<file path="config.mk">
export PLATFORM = asap7
export DESIGN_NAME = sub_arb
export DESIGN_NICKNAME = d
export VERILOG_FILES = /design/src/rtl/sub_arb.sv
export SDC_FILE = /design/constraint.sdc
export NUM_CORES = 1
export LEC_CHECK = 0
export CAP_MARGIN = 25
export CORE_UTILIZATION = 40
export CORNER = TC
export DETAILED_ROUTE_END_ITERATION = 10
export DONT_BUFFER_PORTS = 1
export GPL_ROUTABILITY_DRIVEN = 1
export SETUP_SLACK_MARGIN = 40.0
export SKIP_LAST_GASP = 1
export SYNTH_ARGS = -nofsm -noshare
export SYNTH_HDL_FRONTEND = slang
export SYNTH_SLANG_ARGS = --single-unit
</file>
<file path="constraint.sdc">
# times in ps, capacitances in fF
create_clock -name clk -period 425 [get_ports clk]
set_clock_uncertainty 20 [all_clocks]
set_input_delay 85 -clock clk [delete_from_list [all_inputs] [get_ports clk]]
set_output_delay 85 -clock clk [all_outputs]
set_load 2 [all_outputs]
</file>
<file path="src/rtl/sub_arb.sv">
// Round-robin arbiter sharing one 4-bit ripple-borrow subtractor among NREQ requesters.
// Optional build macro SUB_ARB_SAT_EN: saturate the difference on signed overflow.
module sub_arb #(
    parameter int unsigned NREQ = 4,
    parameter int unsigned IDW  = 2
) (
    input  logic                clk,
    input  logic                rst,
    input  logic [NREQ-1:0]     req_valid,
    input  logic [4*NREQ-1:0]   req_a,
    input  logic [4*NREQ-1:0]   req_b,
    output logic [NREQ-1:0]     req_ready,
    output logic                out_valid,
    input  logic                out_ready,
    output logic [3:0]          out_diff,
    output logic                out_overflow,
    output logic [IDW-1:0]      out_id
);

    typedef enum logic {StEmpty, StFull} state_t;

    state_t         state_q, state_d;
    logic [IDW-1:0] ptr_q, ptr_d;
    logic [3:0]     diff_q, diff_d;
    logic           ovf_q, ovf_d;
    logic [IDW-1:0] id_q, id_d;

    logic           can_accept;
    logic           any_grant;
    logic [IDW-1:0] grant;
    logic [3:0]     op_a, op_b;
    logic [3:0]     sub_d, res;
    logic           sub_ovf;

    assign can_accept = (state_q == StEmpty) || out_ready;

    // First valid requester scanning upward from ptr, wrapping at NREQ-1.
    always_comb begin
        int unsigned idx;
        any_grant = 1'b0;
        grant     = '0;
        idx       = 0;
        for (int unsigned k = 0; k < NREQ; k++) begin
            idx = 32'(ptr_q) + k;
            if (idx >= NREQ) idx = idx - NREQ;
            if (!any_grant && req_valid[idx]) begin
                any_grant = 1'b1;
                grant     = IDW'(idx);
            end
        end
    end

    always_comb begin
        req_ready = '0;
        if (!rst && can_accept && any_grant) req_ready[grant] = 1'b1;
    end

    assign op_a = req_a[4*grant +: 4];
    assign op_b = req_b[4*grant +: 4];

    always_comb begin
        logic br;
        br    = 1'b0;
        sub_d = '0;
        for (int i = 0; i < 4; i++) begin
            sub_d[i] = op_a[i] ^ op_b[i] ^ br;
            br       = (~op_a[i] & op_b[i]) | ((~op_a[i] | op_b[i]) & br);
        end
        sub_ovf = (op_a[3] ^ op_b[3]) & (sub_d[3] ^ op_a[3]);
    end

`ifdef SUB_ARB_SAT_EN
    assign res = sub_ovf ? (op_a[3] ? 4'b1000 : 4'b0111) : sub_d;
`else
    assign res = sub_d;
`endif

    always_comb begin
        state_d = state_q;
        ptr_d   = ptr_q;
        diff_d  = diff_q;
        ovf_d   = ovf_q;
        id_d    = id_q;
        if (can_accept) begin
            if (any_grant) begin
                state_d = StFull;
                diff_d  = res;
                ovf_d   = sub_ovf;
                id_d    = grant;
                ptr_d   = (32'(grant) == NREQ - 1) ? '0 : grant + 1'b1;
            end else begin
                state_d = StEmpty;
            end
        end
    end

    always_ff @(posedge clk) begin
        if (rst) begin
            state_q <= StEmpty;
            ptr_q   <= '0;
            diff_q  <= '0;
            ovf_q   <= 1'b0;
            id_q    <= '0;
        end else begin
            state_q <= state_d;
            ptr_q   <= ptr_d;
            diff_q  <= diff_d;
            ovf_q   <= ovf_d;
            id_q    <= id_d;
        end
    end

    assign out_valid    = (state_q == StFull);
    assign out_diff     = diff_q;
    assign out_overflow = ovf_q;
    assign out_id       = id_q;

endmodule

</file>
# Word-level counts from Yosys, hierarchy flattened

Cells that the tools add are included.

Bits in writable memories: 0
Flip-flop bits (word level): 10
Memories: 0
Output and inout bits: 12
Word-level logic and storage cells: 85
Input port bits: 39
ROM bits: 0
Bits in latches: 0

Divide/modulo/power cells: 0
Bitwise operators: 22
Shift operators: 2
Equality and inequality tests: 1
Magnitude comparators: 10
Add/sub/neg operators: 8
Multiplexer cells: 25
Multipliers: 0
Reduce and logical (&&, ||, !) cells: 12

Operators by type and width:

| kind                | number |
|---|---|
| $lt 32x3->1 const B | 4 |
| $mux 32             | 4 |
| $shiftx 16x5->4     | 2 |
| $sub 3x3->4 const B | 3 |
| $mux 1              | 10 |
| $mux 2              | 5 |
| $ge 3x3->1 const B  | 3 |
| $bmux 1 s2          | 4 |
| $xor 1x1->1         | 8 |
| $add 2x2->3 const B | 2 |
| $and 1x1->1         | 6 |
| $logic_and 1x1->1   | 6 |
| $logic_not 1->1     | 4 |
| $mux 4              | 1 |
| $not 1->1           | 4 |
| $or 1x1->1          | 4 |
| $sub 2x3->4 const B | 1 |
| $add 2x1->3 const B | 1 |
| $ge 2x3->1 const B  | 1 |
| $lt 2x3->1 const B  | 1 |
| $add 2x1->2 const B | 1 |
| $demux 1 s2         | 1 |
| $eq 2x2->1 const B  | 1 |
| $ge 2x1->1 const B  | 1 |
| other kinds (2)     | 2 |

# Logic depth before layout (Yosys ltp)

Gate-level depths: netlist (run 1).

Depth after elaboration: 24
Depth in mapped cells: 14
Gate-level depth less buffers: 11

# Least setup slack after synthesis (run 1)

OpenSTA, ideal clock, no wires.

Kind: input-to-reg
Start point: in req_valid[1]
End point: reg ovf_q (netlist: out_overflow)
Data required time: 384.8 ps
Arrival time: 441.1 ps
Path buffers: 2
Slack: -56.2 ps
Stages: 13
Cell sequence: INVx1 AOI221x1 OAI21x1 BUFx6f BUFx2 AND2x2 OR3x1 OA21x2 FAx1 FAx1 INVx1 AND3x1 OA31x2

Word-level cells in the longest chain between the ends: 22
Elaborated cells on any way between the ends: 41
Classes of those cells: 2 x shift; 16 x mux; 16 x bitwise; 7 x reduce/logical

RTL lines:

| element                                          | line | RTL |
|---|---|---|
| start: declaration                               | 9    | `input logic [NREQ-1:0] req_valid,` |
| $bmux 1 s2                                       | 46   | `if (!any_grant && req_valid[idx]) begin` |
| $mux 1 (not written as such)                     | 46   |  |
| $mux 1                                           | 46   |  |
| $logic_not 1->1                                  | 46   |  |
| $logic_and 1x1->1                                | 46   |  |
| $mux 1                                           | 46   |  |
| $logic_not 1->1                                  | 46   |  |
| $logic_and 1x1->1                                | 46   |  |
| [... 6 more ...]                                 | -    |  |
| $or 1x1->1 / $and 1x1->1 (equally long branches) | 67   | `br = (~op_a[i] & op_b[i]) \| ((~op_a[i] \| op_b[i]) & br);` |
| $and 1x1->1                                      | 67   |  |
| $or 1x1->1                                       | 67   |  |
| $and 1x1->1                                      | 67   |  |
| $or 1x1->1                                       | 67   |  |
| $xor 1x1->1                                      | 66   | `sub_d[i] = op_a[i] ^ op_b[i] ^ br;` |
| $xor 1x1->1                                      | 69   | `sub_ovf = (op_a[3] ^ op_b[3]) & (sub_d[3] ^ op_a[3]);` |
| $and 1x1->1                                      | 69   |  |
| end signal: assignment                           | 108  | `ovf_q <= ovf_d;` |
| end: declaration                                 | 25   | `logic ovf_q, ovf_d;` |

Parallel ways exist; a longest one is shown, timed or not. The select of a mux whose other input is x is not followed.
A chain may end at the register's enable or synchronous reset.

# Worst setup path in the final report (run 1)

Start point: reg ptr_q[0]
End point: reg ovf_q (netlist: out_overflow)

Word-level cells in the longest chain between the ends: 24
Elaborated cells on any way between the ends: 56
Classes of those cells: 7 x add/sub; 4 x order compare; 2 x shift; 20 x mux; 16 x bitwise; 7 x reduce/logical

RTL lines:

| element                                              | line | RTL |
|---|---|---|
| start: declaration                                   | 23   | `logic [IDW-1:0] ptr_q, ptr_d;` |
| start signal: assignment                             | 106  | `ptr_q <= ptr_d;` |
| branches (longest 24 deep; another with $sub 3x3->4) | -    |  |

Several ways; the timed one is not identified. The select of a mux whose other input is x is not followed.

==> results.json, run 1 <==
{
  "avgRoutedWirePerCell_um": 1.684,
  "rows": 22,
  "cts.sinks": 10,
  "ys_ff_latch": 10,
  "avgSynthCellArea_um2": 0.1164,
  "ctsHoldBuffers": 0,
  "first_global_vias": 1239,
  "drive_above_1_share_pct": 50.00,
  "leakage_uw": 0.01435,
  "synth_xor_area_share_pct": 2.103,
  "r2r-start": "ptr_q[0]",
  "syn_nets": 172,
  "critPathTopFamily": "compound AO/OA/AOI/OAI gates",
  "max_stage_delay_ps": 69,
  "synth_top_area_share_pct": 19.12,
  "synth_warnings": 1,
  "cp.required_ps": 435,
  "post_dp_cell_area_um2": 17.54,
  "cts_tree": "done",
  "vias": 1216,
  "synthSimpleGateAreaFrac_pct": 22.47,
  "drc": 0,
  "vias_per_cell": 6.400,
  "status": "finished clean",
  "cp_slowest_cell": "DFFHQNx1",
  "grt_overflow_total": 0,
  "max_freq_ghz": 2.383,
  "stdcell_count": 190,
  "ant_nets": 0,
  "clock_path_buffers": 2,
  "htree_num_levels": 1,
  "initial_core_util_pct": 42.08,
  "core_area_um2": 36.25,
  "dp_cells": 183,
  "path_class": "register to register",
  "rsz0062_at_grt": "yes",
  "synth_fa_ha_area_share_pct": 2.677,
  "stdcell_area_um2": 18.18,
  "drt_iter0_markers": 6,
  "wl_um": 320,
  "r2r_slack_ps": 5,
  "area_growth_syn_to_layout_pct": 19.21,
  "start_kind": "register",
  "worst_slew_pin_slew_ps": 76.14,
  "io_buffers": 0,
  "crit_chain": "NAND2x1 -> OA211x2 -> OAI21x1 -> BUFx3 -> OR2x2 -> OAI21x1 -> AO21x1 -> FAx1 -> FAx1 -> INVx1 -> AND3x1 -> OA31x2",
  "min_from": "rst",
  "die_h_um": 8.174,
  "reg2regPathDepth": 12,
  "synth_top_area_cell": "DFFHQNx1",
  "fin_crit_sh_pct": 98.74,
  "synth_comb_area_leader": "compound AO/OA/AOI/OAI gates",
  "power_density_nw_per_um2": 8723,
  "die-area_um2": 66.81,
  "track_usage_pct": 5.940,
  "cp-end-kind": "register",
  "grt_max_degree": 13,
  "slew_violations": 0,
  "path_buf_inv": 2,
  "finalPower_uw": 158.6,
  "root_buffer": "BUFx2",
  "n_antenna_cell": 0,
  "ys_seq_area_share_pct": 19.12,
  "worstSkewPairLatency_ps": 39,
  "final_cell_mix": "17 x OA211x2, 16 x BUFx3, 14 x INVx1",
  "syn_inst": 131,
  "io_pins": 51,
  "period_minus_slack_ps": 419.7,
  "synth_compound_area_share_pct": 43.31,
  "holdCritPathClass": "input port to register",
  "hold_viol_final": 0,
  "cap_violations": 0,
  "first_pass_iters": 2,
  "min_path_cells": 1,
  "clk_pin_slew_ps": 20,
  "syn_area_um2": 15.25,
  "grt_pass1_wl_um": 526,
  "vdd_drop_max_mv": 1.655,
  "synth.area.top_cells": "DFFHQNx1 19%, OA211x2 13%, OA21x2 6.7%",
  "max_slew_margin_pct": 76.20,
  "cp_data_arrival_time_ps": 430,
  "die_w_um": 8.174,
  "gp_congestion": 0.5238,
  "holdPathEnd": "out_id[0]",
  "nets": 188,
  "layout_commonest_cell": "OA211x2",
  "cts_buffers": 3,
  "cp_max_fo": 5,
  "ys_types": 27,
  "dp_hpwl_um": 279.5,
  "r2r-end": "out_overflow",
  "setup_violations": 0
}
## registers in the layout, summed over array words and instances (netlist names)
| name | cells |
|---|---|
| out_overflow | 1 |
| out_id | 2 |
| out_valid | 1 |
| out_diff | 4 |
| ptr_q | 2 |
## cells in the mapped netlist
cell type,count
AO21x1,9
OAI21x1,6
FAx1,2
NAND2x1,9
OA211x2,17
INVx1,18
AO211x2,2
AND3x1,1
DFFHQNx1,10
OA31x2,1
OR3x1,4
OA21x2,10
AND4x1,2
AOI221x1,1
NOR2x1,2
BUFx6f,2
AOI211x1,5
INVx2,1
AND2x2,7
XNOR2x2,1
AND2x4,1
AOI21x1,3
OR2x2,5
OR4x1,3
NOR3x1,2
BUFx2,6
XOR2x2,1
## layout make-up
type	instances	area (um2)
clock buffer	4	0.3353
fill	224	18.06
inverter	19	0.9914
multi-input combinational	94	10.82
sequential	10	2.916
tap	44	1.283
timing repair buffer	19	1.837
## how the worst max path moves through the flow
stage / startpoint / depth (start not counted) / endpoint
3_5_place_dp: req_valid[2] / 12 / out_overflow
2_1_floorplan: req_valid[1] / 12 / out_overflow
5_1_grt: ptr_q[0] / 12 / out_overflow
3_3_place_gp: req_valid[2] / 12 / out_overflow
4_1_cts: ptr_q[0] / 12 / out_overflow
6_report: ptr_q[0] / 12 / out_overflow
## through the flow
stage	worst slack, ps	hold slack, ps	utilization [%]	setup TNS (ps)
3_3_place_gp	-13.27	49.95	48.39	-32.14
5_1_grt	-7.533	15.69	50.16	-15.31
3_5_place_dp	-14.64	50.47	48.39	-34.95
6_report	5.337	18.41	50.16	0
2_1_floorplan	-36.51	47.79	-	-94.57
4_1_cts	4.082	18.61	49.44	0
## report_power, final
part | switching (uW) | leakage, uW | internal [uW]
Clock | 9.60 | 0.000341 | 11.5
Combinational | 47.4 | 0.0117 | 50.4
Sequential | 2.73 | 0.00228 | 36.9
Total | 59.8 | 0.0144 | 98.8
## cell families after synthesis
kind of cell / count (synthesis)
AO/OA/AOI/OAI: 54
XOR/XNOR: 2
adder cells (fa/ha/maj): 2
buffers and inverters: 27
flip-flops: 10
AND/OR/NAND/NOR: 36
## routing by layer
layer / routed length, um / global-route usage (%) / share of wire, %
M2: 120 / 12.49 / 38
M3: 141 / 11.08 / 44
M4: 35 / 2.539 / 11
M5: 23 / 3.184 / 7.2
M6: 0 / 0 / 0
M7: 0 / 0 / 0
## timing repair
action | 4_1_cts | 5_1_grt
pin swaps | 6 | 1
setup endpoints to repair | 7 | 8
cloned | 0 | 0
gates resized for setup | 3 | 0
setup buffers | 0 | 3
No activity file was read; power rests on OpenSTA's default activity.
==> run 2, diff against run 1 <==
==> constraint.sdc (replaced) <==
# times in ps, capacitances in fF
create_clock -name clk -period 425 [get_ports clk]
set_clock_uncertainty 20 [all_clocks]
set_input_delay 63.75 -clock clk [delete_from_list [all_inputs] [get_ports clk]]
set_output_delay 63.75 -clock clk [all_outputs]
set_load 2 [all_outputs]
==> run 2 against run 1 <==
Effect of this change:
- register-to-register slack got worse by 2 ps
- sequential power about the same
- flip-flop and latch count did not move
- core utilization barely moved
- via count rose by 4.3%
- highest routed layer unchanged
==> results.json, run 2 (same netlist as run 1, synthesis figures left out) <==
{
  "status": "finished clean",
  "root_buffer": "BUFx2",
  "cp-end-kind": "register",
  "core_area_um2": 36.25,
  "swShare_pct": 38.00,
  "drt_iter0_markers": 27,
  "power_density_nw_per_um2": 8979,
  "hold_viol_final": 0,
  "start_kind": "register",
  "max_freq_ghz": 2.369,
  "cap_violations": 0,
  "area_growth_syn_to_layout_pct": 19.12,
  "worstSkewPairLatency_ps": 40,
  "holdCritPathClass": "input port to register",
  "slew_violations": 0,
  "die_w_um": 8.174,
  "die-area_um2": 66.81,
  "fin_crit_sh_pct": 99.31,
  "initial_core_util_pct": 42.08,
  "htree_num_levels": 1,
  "path_class": "register to register",
  "track_usage_pct": 6.298,
  "rows": 22,
  "multi_input_area_um2": 10.82,
  "num-fill-cells": 211,
  "largest_register_ffs": 4,
  "clk_pin_slew_ps": 22,
  "avgRoutedWirePerCell_um": 1.842,
  "wl_um": 350,
  "n_antenna_cell": 0,
  "rsz0062_at_grt": "yes",
  "first_global_vias": 1200,
  "dp_hpwl_um": 287.1,
  "io_pins": 51,
  "period_minus_slack_ps": 422.1,
  "vias_per_cell": 6.674,
  "nets": 188,
  "combPwrFrac_pct": 62.4,
  "cts.sinks": 10,
  "finalPower_uw": 163.1,
  "first_pass_iters": 2,
  "clock_path_buffers": 2,
  "gp_congestion": 0.5346,
  "max_stage_delay_ps": 70,
  "drive_above_1_share_pct": 48.63,
  "p_sw_uw": 61.99,
  "seq_area_um2": 2.916,
  "fin_setup_tns_ps": 0,
  "die_h_um": 8.174,
  "setup_violations": 0,
  "cp_data_arrival_time_ps": 430,
  "grt_max_degree": 13,
  "p_int_uw": 101.1,
  "cp_max_fo": 7,
  "layout_commonest_cell": "OA211x2",
  "final_cell_mix": "17 x OA211x2, 16 x INVx1, 13 x BUFx3",
  "cts_tree": "done",
  "power.share.clock_pct": 13.3,
  "grt_overflow_total": 0,
  "cp_slowest_cell": "DFFHQNx1",
  "leakage_uw": 0.01424,
  "vdd_drop_max_mv": 1.904,
  "cts_buffers": 3,
  "seqPwrFrac_pct": 24.3,
  "io_buffers": 0,
  "cp.required_ps": 433,
  "drc": 0,
  "crit_chain": "NAND2x1 -> OA211x2 -> BUFx6f -> OA21x2 -> AND2x2 -> OR3x1 -> OA21x2 -> FAx1 -> FAx1 -> INVx1 -> AND3x1 -> OA31x2",
  "vias": 1268,
  "max_slew_margin_pct": 75.10,
  "worst_slew_pin_slew_ps": 79.66,
  "ant_nets": 0,
  "grt_pass1_wl_um": 537
}
run 2: path summary, 6_finish.rpt:
| kind | end | start | cells after the start | slack (ps) |
|---|---|---|---|---|
| max reg2reg | out_overflow | ptr_q[0] | 12 | 3 |
| min reg2reg | out_id[0] | out_id[0] | 2 | 50 |
| min | out_id[0] | rst | 2 | 12 |
| max | out_overflow | ptr_q[0] | 12 | 3 |
run 2: power groups by stage:
stage	sequential, uW	combinational (uW)	clock, uW
2_1_floorplan	40.8	84.1	0
3_3_place_gp	40.6	93.6	0
3_5_place_dp	40.7	94.8	0
4_1_cts	39.6	97.0	22.0
5_1_grt	39.8	106	23.2
6_report	39.6	102	21.8
run 2: per-layer routing:
| metal | track usage, % | routed length [um] |
|---|---|---|
| M2 | 13.09 | 123 |
| M3 | 11.51 | 153 |
| M4 | 2.972 | 47 |
| M5 | 3.574 | 26 |
| M6 | 0 | 0 |
| M7 | 0 | 0 |
run 2: area by class of cell:
type	count	share of cell area (%)
repair buffers	19	10.67
inverters	19	4.815
flip-flops and latches	10	16.05
clock buffers	4	1.846
well taps	44	7.063
multi-input cells	94	59.55
run 2: critical path: cells and delay by family (launching register included):
| kind | cells | cell delay, ps |
|---|---|---|
| AND/OR/NAND/NOR | 4 | 92 |
| buffers and inverters | 2 | 47 |
| flip-flops | 1 | 70 |
| adder cells (fa/ha/maj) | 2 | 63 |
| AO/OA/AOI/OAI | 4 | 115 |
run 2: per-stage QoR:
| step | setup slack [ps] | cell area (um2) | utilization, % | hold slack [ps] | std cells |
|---|---|---|---|---|---|
| 2_1_floorplan | -21.66 | 15.51 | - | 40.91 | 131 |
| 3_3_place_gp | 0.8315 | 17.01 | 46.94 | 41.65 | 178 |
| 3_5_place_dp | -5.550 | 17.01 | 46.94 | 41.72 | 178 |
| 4_1_cts | 2.885 | 17.51 | 48.31 | 11.85 | 184 |
| 5_1_grt | -9.532 | 18.17 | 50.12 | 9.294 | 190 |
| 6_report | 2.929 | 18.17 | 50.12 | 12.23 | 190 |
run 2: timing repair:
item,CTS,global route
resized for setup,0,5
hold buffers,1,0
pin swaps,2,1
hold endpoints to repair,1,0
setup buffers,1,6
setup endpoints to repair,3,5
==> run 3, diff against run 2 <==
--- a/config.mk
+++ b/config.mk
@@ -8,6 +8,7 @@
 export CAP_MARGIN = 25
 export CORE_UTILIZATION = 40
 export CORNER = TC
+export CTS_BUF_LIST = BUFx2_ASAP7_75t_R
 export DETAILED_ROUTE_END_ITERATION = 10
 export DONT_BUFFER_PORTS = 1
 export GPL_ROUTABILITY_DRIVEN = 1
==> run 3 against run 2 <==
Effect of this change:
- worst setup slack better by 1.3 ps
- critical path depth unchanged
- final area down 0.32%
- combinational power about the same
- worst hold slack about the same
- count of clock-buffer cells in the layout down 1
- core utilization down 0.16 points
- register-to-register slack about the same
- fmax up 0.30%
- die area unchanged
- critical path type unchanged
- critical endpoint unchanged
- largest cell class unchanged
- largest power group unchanged
- highest routed layer unchanged
==> results.json, run 3 (same netlist as run 1, synthesis figures left out) <==
{
  "cts_tree": "done",
  "htree_num_levels": 1,
  "die_w_um": 8.174,
  "die_h_um": 8.174,
  "finalPower_uw": 159.7,
  "setup_violations": 0,
  "drt_iter0_markers": 23,
  "preCtsSetupSlack_ps": -5.550,
  "p_sw_uw": 62.31,
  "worst_slew_pin_slew_ps": 79.58,
  "holdCritPathClass": "input port to register",
  "track_usage_pct": 6.287,
  "combPwrFrac_pct": 63.6,
  "drive_above_1_share_pct": 48.63,
  "gp_congestion": 0.5346,
  "clock_path_buffers": 2,
  "status": "finished clean",
  "worstSkewPairLatency_ps": 40,
  "cp_data_arrival_time_ps": 430,
  "wl_m4_um": 48,
  "hold_viol_final": 0,
  "slew_violations": 0,
  "n_antenna_cell": 0,
  "cp-end-kind": "register",
  "cap_violations": 0,
  "largest_register_ffs": 4,
  "initial_core_util_pct": 42.08,
  "drc": 0,
  "max_slew_margin_pct": 75.13,
  "vias": 1276,
  "swShare_pct": 39.01,
  "seqPwrFrac_pct": 24.8,
  "cp_max_fo": 7,
  "dp_hpwl_um": 287.1,
  "nets": 188,
  "root_buffer": "BUFx2",
  "layout_commonest_cell": "OA211x2",
  "fin_crit_sh_pct": 99.01,
  "power.share.clock_pct": 11.6,
  "max_freq_ghz": 2.376,
  "fin_setup_tns_ps": 0,
  "leakage_uw": 0.01415,
  "io_pins": 51,
  "cp.required_ps": 434,
  "cts.sinks": 10,
  "rsz0062_at_grt": "yes",
  "period_minus_slack_ps": 420.8,
  "path_class": "register to register",
  "post_dp_cell_area_um2": 17.01,
  "first_global_vias": 1194,
  "wl_m2_um": 121,
  "rows": 22,
  "io_buffers": 0,
  "worst_slack_ps": 4.202,
  "grt_overflow_total": 0,
  "grt_pass1_wl_um": 536,
  "avgRoutedWirePerCell_um": 1.847,
  "cts_buffers": 3,
  "core_area_um2": 36.25,
  "wl_um": 351,
  "power_density_nw_per_um2": 8821,
  "p_int_uw": 97.41,
  "first_pass_iters": 2,
  "start_kind": "register",
  "wl_m3_um": 155,
  "ant_nets": 0,
  "stdcell_area_um2": 18.11,
  "vdd_drop_max_mv": 1.878,
  "vias_per_cell": 6.716,
  "area_growth_syn_to_layout_pct": 18.74,
  "die-area_um2": 66.81,
  "fin_util_pct": 49.96,
  "grt_max_degree": 13,
  "final_cell_mix": "17 x OA211x2, 16 x INVx1, 13 x BUFx3",
  "clk_pin_slew_ps": 22
}
[run 3: changes by cell type in the layout (fill, tap and decap cells not counted)]
| cell | previous run | this run |
|---|---|---|
| INVx2 | 3 | 4 |
| BUFx4f | 1 | 0 |
[run 3: worst paths after layout]
kind	slack, ps	cells after the start	start	end
worst max register to register	4	12	ptr_q[0]	out_overflow
worst min-delay path	12	2	rst	out_id[0]
worst min register to register	50	2	out_id[0]	out_id[0]
worst max-delay path	4	12	ptr_q[0]	out_overflow
[run 3: worst max-delay path, cell delays in order (launching register included)]
cell and delay [ps]:
DFFHQNx1 70, NAND2x1 13, OA211x2 39, BUFx6f 22, OA21x2 29, AND2x2 21, OR3x1 28, OA21x2 21
FAx1 28, FAx1 34, INVx1 25, AND3x1 30, OA31x2 27
[run 3: layout make-up]
type | count | area (um2)
Fill cell | 210 | 18.14
Multi-Input combinational cell | 94 | 10.82
Sequential cell | 10 | 2.916
Timing Repair Buffer | 19 | 1.939
Tap cell | 44 | 1.283
Inverter | 19 | 0.8748
Clock buffer | 3 | 0.2187
Clock inverter | 1 | 0.05832
[run 3: timing repair]
action / in CTS / in global routing
resized for setup: 0 / 5
endpoints found under the setup margin: 3 / 5
hold buffers: 1 / 0
pin swaps: 2 / 1
setup buffers: 1 / 6
hold endpoints to repair: 1 / 0
[run 3: through the flow]
stage	hold WS [ps]	std cells
final	12.24	190
after CTS	11.70	184
after detailed placement	41.72	178
after global routing	9.298	190
after global placement	41.65	178
after floorplan	40.91	131
[run 3: power by group through the flow]
stage               Sequential [uW]  Combinational [uW]  Clock [uW]
floorplan                      40.8                84.1           0
global placement               40.6                93.6           0
detailed placement             40.7                94.8           0
CTS                            39.6                96.9        18.6
global route                   39.7                 106        19.8
finish                         39.6                 102        18.5
[run 3: routing by layer]
metal  share of wire [%]  GRT usage, %
M2                    34         13.09
M3                    44         11.46
M4                    14         2.972
M5                   7.4         3.574
M6                     0             0
M7                     0             0
